`src/rtl/serial_rx_pkg.sv`:
```
// Shared serial-io definitions: receiver state encodings and sizing helpers.
// Include-guarded so several io blocks can pull it into one compile.
`ifndef SERIAL_RX_PKG_SV
`define SERIAL_RX_PKG_SV
package serial_rx_pkg;

  typedef enum logic [2:0] {
    ST_IDLE      = 3'd0,
    ST_START     = 3'd1,
    ST_DATA      = 3'd2,
    ST_STOP      = 3'd3,
    ST_WAIT_HIGH = 3'd4
  } rx_state_e;

  localparam int SYNC_STAGES = 2;

  // Counter width able to hold n-1, never narrower than one bit.
  function automatic int cnt_w(input int n);
    return (n > 1) ? $clog2(n) : 1;
  endfunction

endpackage
`endif

```
`src/rtl/serial_rx_sync.sv`:
```
// Metastability synchronizer for the serial line; resets to the idle-high level.
module serial_sync #(
  parameter int STAGES = 2
) (
  input  logic clk,
  input  logic rst,
  input  logic d,
  output logic q
);

  logic [STAGES-1:0] sync_pipe;

  always_ff @(posedge clk or negedge rst) begin
    if (!rst) sync_pipe <= '1;
    else      sync_pipe <= {sync_pipe[STAGES-2:0], d};
  end

  assign q = sync_pipe[STAGES-1];

endmodule

```
`src/rtl/serial_rx.sv`:
```
// Async serial receiver: 1 start, Width data bits LSB first, 1 checked stop bit.
// Bits are sampled mid-period off a free-running, wrapping bit timer.
module serial_rx
  import serial_rx_pkg::*;
#(
  parameter int Width      = 8,
  parameter int TimerWidth = 8
) (
  input  logic             clk,
  input  logic             rst,
  input  logic             rx,
  input  logic             ack,
  output logic [Width-1:0] Q,
  output logic             valid,
  output logic             frame_err,
  output logic             overrun,
  output logic             busy
);

  localparam int CW = cnt_w(Width);
  localparam logic [TimerWidth-1:0] T_HALF_END = {1'b0, {(TimerWidth-1){1'b1}}};
  localparam logic [TimerWidth-1:0] T_FULL_END = '1;
  localparam logic [CW-1:0]         LAST_BIT   = CW'(Width-1);

  logic rxs;

  serial_sync #(.STAGES(SYNC_STAGES)) u_sync (
    .clk (clk),
    .rst (rst),
    .d   (rx),
    .q   (rxs)
  );

  rx_state_e             state, state_n;
  logic [TimerWidth-1:0] timer, timer_n;
  logic [CW-1:0]         bitcnt, bitcnt_n;
  logic [Width-1:0]      shreg, shreg_n;
  logic [Width-1:0]      q_n;
  logic                  valid_n, ferr_n, ovr_n;

  always_ff @(posedge clk or negedge rst) begin
    if (!rst) begin
      state     <= ST_IDLE;
      timer     <= '0;
      bitcnt    <= '0;
      shreg     <= '0;
      Q         <= '0;
      valid     <= 1'b0;
      frame_err <= 1'b0;
      overrun   <= 1'b0;
    end else begin
      state     <= state_n;
      timer     <= timer_n;
      bitcnt    <= bitcnt_n;
      shreg     <= shreg_n;
      Q         <= q_n;
      valid     <= valid_n;
      frame_err <= ferr_n;
      overrun   <= ovr_n;
    end
  end

  always_comb begin
    state_n  = state;
    timer_n  = timer + 1'b1;
    bitcnt_n = bitcnt;
    shreg_n  = shreg;
    q_n      = Q;
    valid_n  = valid;
    ferr_n   = 1'b0;
    ovr_n    = 1'b0;

    if (ack && valid) valid_n = 1'b0;

    case (state)
      ST_IDLE: begin
        timer_n  = '0;
        bitcnt_n = '0;
        if (!rxs) state_n = ST_START;
      end
      ST_START: begin
        if (timer == T_HALF_END) begin
          timer_n  = '0;
          bitcnt_n = '0;
          state_n  = rxs ? ST_IDLE : ST_DATA;
        end
      end
      // Timer wraps from T_FULL_END to 0, so consecutive samples stay one period apart.
      ST_DATA: begin
        if (timer == T_FULL_END) begin
          shreg_n[bitcnt] = rxs;
          if (bitcnt == LAST_BIT) state_n  = ST_STOP;
          else                    bitcnt_n = bitcnt + 1'b1;
        end
      end
      ST_STOP: begin
        if (timer == T_FULL_END) begin
          if (rxs) begin
            q_n     = shreg;
            valid_n = 1'b1;
            ovr_n   = valid && !ack;
            state_n = ST_IDLE;
          end else begin
            ferr_n  = 1'b1;
            state_n = ST_WAIT_HIGH;
          end
        end
      end
      // A break keeps us here, so it reports a single frame error.
      ST_WAIT_HIGH: begin
        timer_n = '0;
        if (rxs) state_n = ST_IDLE;
      end
      default: state_n = ST_IDLE;
    endcase
  end

  assign busy = (state != ST_IDLE);

endmodule

```
`config.mk`:
```
export PLATFORM = asap7
export DESIGN_NAME = serial_rx
export DESIGN_NICKNAME = d
export VERILOG_FILES = /design/src/rtl/serial_rx_pkg.sv /design/src/rtl/serial_rx_sync.sv /design/src/rtl/serial_rx.sv
export SDC_FILE = /design/constraint.sdc
export NUM_CORES = 1
export LEC_CHECK = 0
export BUFFER_PORTS_ARGS = -buffer_cell BUFx4_ASAP7_75t_R
export CAP_MARGIN = 20
export CORE_MARGIN = 2
export CORE_UTILIZATION = 54
export CORNER = TC
export DETAILED_ROUTE_END_ITERATION = 8
export PLACE_DENSITY = 0.84
export REMOVE_ABC_BUFFERS = 1
export SLEW_MARGIN = 10
export SYNTH_ARGS = -nofsm -noshare
export SYNTH_HDL_FRONTEND = slang
export SYNTH_SLANG_ARGS = --single-unit
```
`constraint.sdc`:
```
# times in ps, capacitances in fF
create_clock -name clk -period 242 [get_ports clk]
set_input_delay 12.1 -clock clk [delete_from_list [all_inputs] [get_ports clk]]
set_output_delay 12.1 -clock clk [all_outputs]
set_load 1 [all_outputs]
```
# Word level (Yosys, flattened, before mapping)
# Index checks and enable logic that the tools add are counted.
[op_classes]
addsub = 2
multipliers = 0
n_div = 0
order_cmp = 2
n_eq_ne = 14
n_shift = 0
muxes = 28
bitwise = 0
n_reduce_logical = 12
[op_table]
columns = ["op", "count"]
rows = [
  ["3-bit 2-to-1 mux", 10],
  ["8-bit one-hot mux with 2 select lines", 1],
  ["3-bit one-hot mux with 5 select lines", 1],
  ["2-bit inequality test, second input constant", 6],
  ["1-bit 2-to-1 mux", 11],
  ["3-bit one-hot mux with 3 select lines", 1],
  ["8-bit by 1-bit adder with 8-bit output, second input constant", 1],
  ["8-bit bitwise mux", 1],
  ["8-bit by 7-bit equality test with 1-bit output, second input constant", 1],
  ["8-bit equality test, second input constant", 1],
  ["8-bit 2-to-1 mux", 1],
  ["3-bit by 2-bit equality test with 1-bit output, second input constant", 2],
  ["3-bit equality test, second input constant", 2],
  ["6-bit AND reduction", 1],
  ["3-bit nonzero test", 2],
  ["3-bit by 4-bit < comparator with 1-bit output, second input constant", 1],
  ["4-bit AND reduction", 1],
  ["3-bit by 1-bit adder with 3-bit output, second input constant", 1],
  ["1-bit demux with 3-bit select", 1],
  ["3-bit by 1-bit equality test with 1-bit output, second input constant", 1],
  ["3-bit by 1-bit >= comparator with 1-bit output, second input constant", 1],
  ["1-bit logical AND", 3],
  ["3-bit zero test", 1],
  ["3-bit AND reduction", 1],
  ["other kinds (5)", 5],
]
[totals]
regBits = 35
latchBits = 0
ramBits = 0
romBits = 0
in_bits = 4
output_inout_bits = 12
wordCells = 67
mem_count = 0

# Depth between registers and ports, before layout
# Gate-level depths: netlist of run 1.
[depth]
ltp_word = 5
ltp_mapped = 8
depth_no_buf = 5

# Cells and area by module
# Synthesis of run 1 repeated with hierarchy kept, for this count alone.
[hier_totals]
hier_cells = 181
area_unflattened_um2 = 26.273
[by_module_without_submodules]
columns = ["mod", "instances", "cells_per_inst", "area_per_inst_um2", "seq_area_each_um2"]
rows = [
  ["serial_rx", 1, 176, 25.325, 12.510],
  ["serial_sync", 1, 5, 0.948, 0.758],
]

# Least setup slack after synthesis of run 1
# No wires, ideal clock.
[synth_path]
path_kind = "flip-flop to flip-flop"
start = "register timer[3]"
end = "register state[0]"
setup_ps = 18.8
arrival_time_ps = 249.2
required_time_ps = 223.2
path_slack_ps = -26.0
path_stages_with_launch = 6
n_path_buf = 0
period_less_slack_ps = 268.0
path_cell_list = "DFFASRHQNx1 > OR4x2 > OR3x1 > AO221x2 > NAND2x1 > OA21x2"
[synth_between]
elab_chain_len = 3
word_cells_on_any_way = 6
classes_between = "eq/ne: 5; reduce/logical: 1"
[synth_lines]
columns = ["element", "line_no", "rtl"]
rows = [
  ["from (decl)", "serial_rx.sv:35", "logic [TimerWidth-1:0] timer, timer_n;"],
  ["from (signal assigned)", "serial_rx.sv:53", "timer <= timer_n;"],
  ["8-bit equality test or 8-bit by 7-bit equality test with 1-bit output (tied branches)", "serial_rx.sv:90, serial_rx.sv:97, serial_rx.sv:82", ""],
  ["2-bit inequality test (no source line)", "n/a", ""],
  ["6-bit AND reduction (no source line) (*)", "n/a", ""],
  ["to (signal assigned)", "serial_rx.sv:52", "state <= state_n;"],
  ["to (decl)", "serial_rx.sv:34", "rx_state_e state, state_n;"],
]
# Every way passes the cells marked *; elsewhere a longest branch is shown, timed or not.
# A chain may end at the register's enable or synchronous reset.

# Worst setup path in the final report of run 1
[layout_path]
start = "register timer[6]"
end = "register state[0]"
# Same word-level chain as after synthesis.

==> flow_summary.json, run 1 <==
{
  "outcome": "finished with violations",
  "violations": "negative setup slack",
  "clock_latency_ps": 52,
  "rrSetupSlack_ps": -18,
  "track_usage_pct": 4.55,
  "fmax_ghz": 3.84,
  "crit_family": "simple AND/OR/NAND/NOR gates",
  "ys_ff_latch": 35,
  "ir_worst_vdd_mv": 1.73,
  "rsz0062_at_grt": "yes",
  "die_y_um": 11.0,
  "cts-root-buf": "BUFx2",
  "finalCriticalPeriod_ps": 260,
  "netlist_area_um2": 26.6,
  "antenna_left": 0,
  "dpl.hpwl_um": 313,
  "yosys_warnings": 1,
  "worst_slew_pin_slew_ps": 151,
  "grt_pass1_wl_um": 742,
  "first_pass_iters": 5,
  "nNetsFinal": 269,
  "grt_max_degree": 36,
  "synth_area_leader_cell": "DFFASRHQNx1",
  "cap_violations": 0,
  "fin_skew_ps": 4.64,
  "crit_fanout": 4,
  "cts_buffer_depth": 2,
  "vias": 1774,
  "post-route-period-util_pct": 108,
  "ys_top_cells_by_count": "DFFASRHQNx1, NAND2x1, INVx1",
  "dieArea_um2": 121,
  "clock-sinks": 35,
  "dp.cells": 292,
  "layout-drive-gt1-share_pct": 39.8,
  "async_flop_share_pct": 100,
  "r2r-end": "state[0]$_DFFE_PN0P_",
  "path_class": "flop to flop",
  "drt-wirelength-per-cell_um": 1.38,
  "totalWireLength_um": 436,
  "instances_no_fill": 316,
  "p_per_area_nw_per_um2": 5990,
  "grt_pass1_vias": 1685,
  "num_rows": 25,
  "layout_setup_ws_ps": -18.2,
  "drcViolationCount": 0,
  "slowest_stage": "DFFASRHQNx1",
  "setup_viol": 21,
  "timing.rr.start": "timer[6]$_DFF_PN0_",
  "yosysMostFrequentCell": "DFFASRHQNx1",
  "end_kind": "flop",
  "via_per_inst": 5.61,
  "yosysTopAreaCellShare_pct": 49.9,
  "ys.flop_type": "DFFASRHQNx1",
  "antennaDiodeCount": 0,
  "final_max_slew_viol_count": 0,
  "portBuffers": 15,
  "hp-start": "rx",
  "gp_congestion": 0.506,
  "cts.clk_slew.worst_paths_ps": 30,
  "area_growth_pct": 32.6,
  "numCtsBuffers": 5,
  "critPathBufInv": 0,
  "relSlewSlack_pct": 52.9,
  "synthTopCellsByArea": "DFFASRHQNx1, NAND2x1, AOI21x1, AND3x1, OA21x2",
  "fp.coreArea_um2": 46.7,
  "hold_end": "u_sync.sync_pipe[0]$_DFF_PN1_",
  "ys_types": 28,
  "initial_core_util_pct": 57.0,
  "total_power_mw": 0.211,
  "r2r.worst_path.cells": 5,
  "drt_iter0_drc": 37,
  "cts_tree": "done",
  "hold_viol_final": 0,
  "ys_seq_area_share_pct": 49.9,
  "overflow": 0,
  "max_stage_delay_ps": 66,
  "leakagePower_nw": 34.0,
  "hp-class": "input port to flop",
  "hold_depth": 4,
  "io_pins": 16,
  "synthCells": 175,
  "cp.required_ps": 278,
  "cp-start-kind": "flop",
  "syn_avg_cell_area_um2": 0.152,
  "crit_arrival_ps": 296,
  "die_x_um": 11.0,
  "htree_levels": 2,
  "path_cells": "OR4x2 -> OR3x1 -> AO221x2 -> NAND2x1 -> OA21x2"
}
-- where the power goes --
part / switching, mW / total, mW / leakage, nW / internal [mW]
registers: 0.000270 / 0.0991 / 5.19 / 0.0988
logic: 0.00916 / 0.0126 / 28.0 / 0.00344
clock network: 0.0531 / 0.0994 / 0.784 / 0.0462
-- how the worst max path moves through the flow --
stage | cells after the start | startpoint | slack (ps) | endpoint
floorplan | 4 | timer[0]$_DFF_PN0_ | -52 | Q[0]$_DFFE_PN0P_
CTS | 6 | state[1]$_DFFE_PN0P_ | -17 | state[2]$_DFFE_PN0P_
finish | 5 | timer[6]$_DFF_PN0_ | -18 | state[0]$_DFFE_PN0P_
detailed placement | 5 | timer[0]$_DFF_PN0_ | -17 | state[0]$_DFFE_PN0P_
global route | 6 | state[1]$_DFFE_PN0P_ | -24 | state[0]$_DFFE_PN0P_
global placement | 5 | timer[3]$_DFF_PN0_ | -12 | state[0]$_DFFE_PN0P_
-- timing repair --
action / CTS / global route
gates resized for setup: 7 / 9
gates cloned: 0 / 1
endpoints found under the setup margin: 21 / 20
setup buffers: 3 / 5
endpoints found under the hold margin: 38 / 1
pin swaps: 7 / 11
hold buffers: 7 / 1
-- tightest hold or removal path: stages --
cell and delay, ps:
BUFx2 15, BUFx2 17, BUFx4 24, BUFx2 18
-- metal layers --
layer  vias up  wire length, µm  track usage (%)  share of wire, %
M2         971              178             10.5                41
M5           0               10             1.41               2.3
M4          12               36             1.89               8.3
M1         716                -                -                 -
M7           -                0                0                 0
M3          75              211             8.39                48
M6           0                0                0                 0
-- cell families (layout without fill, tap and decap cells) --
logic type                after synthesis  in the layout  share of synthesized area, %
other                                   1             35                         0.164
xor gates and xnor gates                4              4                          2.41
buffers and inverters                  31             88                          7.95
and+or+nand+nor                        68             68                          24.4
AOI/OAI and AO/OA                      36             36                          15.2
DFF                                    35             35                          49.9
-- cell usage in the layout (no fill, tap or decap), drive strengths merged --
| cell | netlist | routed |
|---|---|---|
| AO221 | 1 | 1 |
| OAI21 | 4 | 4 |
| NAND2 | 23 | 23 |
| AND2 | 8 | 8 |
| AO21 | 3 | 3 |
| AO32 | 1 | 1 |
| AOI22 | 1 | 1 |
| AO22 | 1 | 1 |
| NOR2 | 3 | 3 |
| OR4 | 1 | 1 |
| BUF | 12 | 69 |
| AND3 | 17 | 17 |
| NAND3 | 3 | 3 |
| OA21 | 11 | 11 |
| INV | 19 | 19 |
| OA211 | 1 | 1 |
| AND4 | 4 | 4 |
| OR3 | 6 | 6 |
| OR2 | 2 | 2 |
| XOR2 | 4 | 4 |
| AOI21 | 13 | 13 |
| TIEHI | 1 | 35 |
| NOR3 | 1 | 1 |
| DFFASRHQN | 35 | 35 |
-- per-stage QoR --
step,hold WS [ps],util [%],setup TNS (ps),worst slack [ps],area [µm²]
final,14.9,75.6,-229,-18.2,35.3
after global routing,9.13,75.6,-352,-23.8,35.3
after CTS,1.29,73.6,-167,-16.9,34.4
after detailed placement,24.7,69.7,-166,-17.1,32.5
after global placement,24.7,69.7,-103,-11.8,32.5
after floorplan,-14.6,-,-692,-52.2,26.8
-- sequential cells by signal, indices dropped and copies added, names as in the netlist --
| name | cells |
|---|---|
| u_sync.sync_pipe | 2 |
| Q | 8 |
| frame_err | 1 |
| timer | 8 |
| overrun | 1 |
| state | 3 |
| shreg | 8 |
| bitcnt | 3 |
| valid | 1 |
-- area by class of cell --
type | count | area [µm²]
inverter | 19 | 0.846
multi-input combinational | 108 | 11.6
fill | 231 | 11.4
sequential | 35 | 13.3
tie | 35 | 1.53
tap | 50 | 1.46
clock buffer | 8 | 0.714
timing repair buffer | 61 | 5.80
Note: power is estimated with default switching activity, not from simulation.
==> inputs of run 2 (changes only) <==
--- a/config.mk
+++ b/config.mk
@@ -6,11 +6,11 @@
 export NUM_CORES = 1
 export LEC_CHECK = 0
 export BUFFER_PORTS_ARGS = -buffer_cell BUFx4_ASAP7_75t_R
-export CAP_MARGIN = 20
 export CORE_MARGIN = 2
 export CORE_UTILIZATION = 54
 export CORNER = TC
 export DETAILED_ROUTE_END_ITERATION = 8
+export GPL_TIMING_DRIVEN = 0
 export PLACE_DENSITY = 0.84
 export REMOVE_ABC_BUFFERS = 1
 export SLEW_MARGIN = 10
==> flow_summary.json, run 2 (same netlist as run 1, synthesis figures left out) <==
{
  "cap_violations": 0,
  "worst_slew_pin_slew_ps": 153,
  "drcViolationCount": 0,
  "via_per_inst": 5.84,
  "cts_buffer_depth": 2,
  "path_class": "flop to flop",
  "setup_viol": 22,
  "multiInputGateArea_um2": 11.5,
  "final_max_slew_viol_count": 0,
  "numCtsBuffers": 5,
  "cp.required_ps": 277,
  "clock_latency_ps": 52,
  "cts-root-buf": "BUFx2",
  "p_per_area_nw_per_um2": 6490,
  "outcome": "finished with violations",
  "fin_skew_ps": 5.60,
  "num_rows": 25,
  "die_y_um": 11.0,
  "dpl.hpwl_um": 286,
  "antenna_left": 0,
  "fin_area_um2": 34.3,
  "area_growth_pct": 29.0,
  "post-route-period-util_pct": 111,
  "crit_fanout": 5,
  "die_x_um": 11.0,
  "leakagePower_nw": 31.4,
  "overflow": 0,
  "gp_congestion": 0.507,
  "antennaDiodeCount": 0,
  "grt_max_degree": 36,
  "placed_area_um2": 29.8,
  "fp.coreArea_um2": 46.7,
  "final_cell_mix": "DFFASRHQNx1, TIEHIx1, BUFx3, NAND2x1, INVx1",
  "seqCellArea_um2": 13.3,
  "relSlewSlack_pct": 52.3,
  "fill_cells": 220,
  "layout_setup_ws_ps": -25.7,
  "htree_levels": 2,
  "dpl_worst_slack_ps": -79.0,
  "initial_core_util_pct": 57.0,
  "ir_worst_vdd_mv": 2.26,
  "reg.largest.list": "Q: 8 flops, shreg: 8 flops, timer: 8 flops",
  "track_usage_pct": 4.72,
  "first_pass_iters": 4,
  "vias": 1799,
  "cp-start-kind": "flop",
  "drt-wirelength-per-cell_um": 1.49,
  "end_kind": "flop",
  "drt_iter0_drc": 54,
  "nNetsFinal": 261,
  "grt_pass1_vias": 1704,
  "total_power_mw": 0.223,
  "crit_arrival_ps": 303,
  "fmax_ghz": 3.74,
  "whs_ps": 15.3,
  "grt_pass1_wl_um": 776,
  "finalCriticalPeriod_ps": 268,
  "cts.clk_slew.worst_paths_ps": 35,
  "violations": "negative setup slack",
  "hold_viol_final": 0,
  "hp-class": "input port to flop",
  "totalWireLength_um": 458,
  "layout-drive-gt1-share_pct": 37.6,
  "dieArea_um2": 121,
  "clock-sinks": 35,
  "fin_util_pct": 73.5,
  "rsz0062_at_grt": "yes",
  "io_pins": 16,
  "portBuffers": 15,
  "cts_tree": "done"
}
[run 2: path summary, 6_finish.rpt]
check | slack, ps | depth (start not counted) | startpoint | end
setup / recovery | -26 | 5 | timer[4]$_DFF_PN0_ | state[0]$_DFFE_PN0P_
hold / removal | 15 | 4 | rx | u_sync.sync_pipe[0]$_DFF_PN1_
setup reg to reg | -26 | 5 | timer[4]$_DFF_PN0_ | state[0]$_DFFE_PN0P_
hold reg to reg | 46 | 1 | u_sync.sync_pipe[0]$_DFF_PN1_ | u_sync.sync_pipe[1]$_DFF_PN1_
max in group asynchronous | 148 | 3 | rst | u_sync.sync_pipe[1]$_DFF_PN1_
min in group asynchronous | 19 | 3 | rst | Q[4]$_DFFE_PN0P_
[run 2: layout make-up]
| cell class | count | area share, % |
|---|---|---|
| tie cells | 35 | 4.46 |
| well taps | 50 | 4.25 |
| flip-flops and latches | 35 | 38.7 |
| clock buffers | 7 | 2.17 |
| inverters | 19 | 2.42 |
| multi-input cells | 108 | 33.7 |
| clock inverters | 1 | 0.212 |
| repair buffers | 53 | 14.2 |
[run 2: stage by stage]
| step | instances | setup TNS, ps |
|---|---|---|
| 6_report | 308 | -324 |
| 5_1_grt | 308 | -430 |
| 4_1_cts | 303 | -288 |
| 3_5_place_dp | 262 | -1108 |
| 3_3_place_gp | 262 | -1018 |
| 2_1_floorplan | 197 | -692 |
[run 2: per-layer routing]
| metal | share of wire, % | vias to the layer above | wire [µm] | global-route usage, % |
|---|---|---|---|---|
| M7 | 0 | - | 0 | 0 |
| M6 | 0 | 0 | 0 | 0 |
| M5 | 2.2 | 0 | 10 | 1.27 |
| M4 | 7.4 | 11 | 34 | 1.89 |
| M3 | 53 | 75 | 243 | 9.57 |
| M2 | 37 | 1013 | 169 | 10.2 |
| M1 | - | 700 | - | - |
[run 2: what timing repair did]
item                                    in CTS  in global routing
setup buffers                               25                  6
hold buffers                                 8                  0
endpoints found under the setup margin      25                 24
resized for setup                            7                  1
pin swaps                                   13                  7
endpoints found under the hold margin       38                  0
[run 2: worst max-delay path: stages, from the launching register on]
cell and delay [ps]:
DFFASRHQNx1 69, OR4x2 57, OR3x1 41, AO221x2 46, NAND2x1 14, OA21x2 22
[run 2: report_power, final]
group | internal (mW) | switching, mW | leakage (nW)
Clock | 0.0537 | 0.0567 | 0.964
Combinational | 0.00376 | 0.00949 | 25.3
Sequential | 0.0987 | 0.000259 | 5.19
Total | 0.156 | 0.0664 | 31.4
==> inputs of run 3 (changes only) <==
--- a/config.mk
+++ b/config.mk
@@ -11,7 +11,7 @@
 export CORNER = TC
 export DETAILED_ROUTE_END_ITERATION = 8
 export GPL_TIMING_DRIVEN = 0
-export PLACE_DENSITY = 0.84
+export PLACE_DENSITY_LB_ADDON = 0.08
 export REMOVE_ABC_BUFFERS = 1
 export SLEW_MARGIN = 10
 export SYNTH_ARGS = -nofsm -noshare
==> flow_summary.json, run 3 (same netlist as run 1, synthesis figures left out) <==
{
  "first_pass_iters": 2,
  "placed_area_um2": 29.8,
  "die_x_um": 11.0,
  "dpl.hpwl_um": 292,
  "track_usage_pct": 4.96,
  "fmax_ghz": 3.77,
  "antenna_left": 0,
  "post-route-period-util_pct": 110,
  "portBuffers": 15,
  "ir_worst_vdd_mv": 2.23,
  "combinationalPowerShare_pct": 6.8,
  "drcViolationCount": 0,
  "cts_tree": "done",
  "grt_pass1_vias": 1720,
  "fin_area_um2": 34.4,
  "cap_violations": 0,
  "outcome": "finished with violations",
  "final_cell_mix": "DFFASRHQNx1, TIEHIx1, BUFx3, NAND2x1, INVx1",
  "htree_levels": 2,
  "wl_m3_um": 252,
  "worst_slew_pin_slew_ps": 161,
  "clock-sinks": 35,
  "setup_viol": 23,
  "reg.largest.list": "Q: 8 flops, shreg: 8 flops, timer: 8 flops",
  "fin_setup_tns_ps": -372,
  "overflow": 0,
  "cts.clk_slew.worst_paths_ps": 32,
  "antennaDiodeCount": 0,
  "layout_setup_ws_ps": -23.5,
  "cts_buffer_depth": 2,
  "finalCriticalPeriod_ps": 265,
  "rsz0062_at_grt": "yes",
  "swShare_pct": 33.4,
  "end_kind": "flop",
  "leakagePower_nw": 31.9,
  "whs_ps": 4.85,
  "io_pins": 16,
  "clock_latency_ps": 51,
  "numCtsBuffers": 5,
  "dieArea_um2": 121,
  "hold_viol_final": 0,
  "drt-wirelength-per-cell_um": 1.56,
  "p_sw_mw": 0.0651,
  "hp-class": "input port to flop",
  "pwr-share-clk_pct": 42.2,
  "area_growth_pct": 29.4,
  "intPower_mw": 0.130,
  "fp.coreArea_um2": 46.7,
  "path_class": "flop to flop",
  "initial_core_util_pct": 57.0,
  "fin_skew_ps": 4.48,
  "totalWireLength_um": 479,
  "die_y_um": 11.0,
  "relSlewSlack_pct": 49.6,
  "maxUsedRoutingLayer": "M5",
  "cp.required_ps": 276,
  "cts-root-buf": "BUFx2",
  "nNetsFinal": 262,
  "crit_arrival_ps": 300,
  "num_rows": 25,
  "fill_cells": 234,
  "via_per_inst": 5.81,
  "grt_pass1_wl_um": 800,
  "violations": "negative setup slack",
  "cp-start-kind": "flop",
  "pwr-share-seq_pct": 51.0,
  "crit_fanout": 5,
  "vias": 1790,
  "gp_congestion": 0.507,
  "wl_m4_um": 34,
  "p_per_area_nw_per_um2": 5660,
  "grt_max_degree": 36,
  "dpl_worst_slack_ps": -77.0,
  "drt_iter0_drc": 82,
  "layout-drive-gt1-share_pct": 38.0,
  "final_max_slew_viol_count": 0,
  "wl_m2_um": 181
}
==> run 3: power by group through the flow <==
stage,Combinational [mW],Clock [mW],Sequential [mW]
detailed placement,0.00918,0,0.103
finish,0.0132,0.0822,0.0992
CTS,0.0130,0.0841,0.0992
floorplan,0.00444,0,0.103
global route,0.0141,0.0897,0.0991
global placement,0.00912,0,0.103
==> run 3: metrics by stage <==
| step | std cells | power (mW) | utilization, % |
|---|---|---|---|
| after global routing | 308 | 0.203 | 73.8 |
| after floorplan | 197 | 0.108 | - |
| final | 308 | 0.195 | 73.8 |
| after CTS | 307 | 0.196 | 73.3 |
| after global placement | 262 | 0.113 | 63.8 |
| after detailed placement | 262 | 0.113 | 63.8 |
==> run 3: metal layers <==
layer / global-route usage, % / vias to the layer above
M1: - / 703
M2: 10.4 / 991
M6: 0 / 0
M3: 10.6 / 82
M7: 0 / -
M4: 1.76 / 14
M5: 1.21 / 0
==> run 3: worst max-delay path, cell delays in order, from the launching register on <==
cell         delay (ps)
DFFASRHQNx1          68
OR4x2                58
OR3x1                41
AO221x2              42
NAND2x1              14
OA21x2               25
==> run 3: path summary, 6_finish.rpt <==
| kind | startpoint | to | slack, ps | cells after the start |
|---|---|---|---|---|
| worst max-delay path | timer[5]$_DFF_PN0_ | state[0]$_DFFE_PN0P_ | -23 | 5 |
| worst min-delay path | ack | valid$_DFF_PN0_ | 5 | 4 |
| max in group asynchronous | rst | u_sync.sync_pipe[0]$_DFF_PN1_ | 144 | 3 |
| worst max register to register | timer[5]$_DFF_PN0_ | state[0]$_DFFE_PN0P_ | -23 | 5 |
| min in group asynchronous | rst | Q[3]$_DFFE_PN0P_ | 17 | 3 |
| worst min register to register | u_sync.sync_pipe[0]$_DFF_PN1_ | u_sync.sync_pipe[1]$_DFF_PN1_ | 43 | 1 |
==> run 3: cell type report <==
| cell class | instances | area, µm² | share of cell area (%) |
|---|---|---|---|
| sequential | 35 | 13.3 | 38.6 |
| tie | 35 | 1.53 | 4.45 |
| tap | 50 | 1.46 | 4.24 |
| multi-input combinational | 109 | 11.8 | 34.2 |
| inverter | 19 | 0.846 | 2.46 |
| timing repair buffer | 53 | 5.04 | 14.7 |
| clock buffer | 6 | 0.437 | 1.27 |
| clock inverter | 1 | 0.0729 | 0.212 |
==> run 3: repair_timing <==
action	CTS	global route
gates resized for setup	12	2
cloned	1	0
setup endpoints to repair	26	29
pin swaps	22	11
endpoints found under the hold margin	38	0
setup buffers	30	1
hold buffers	7	0
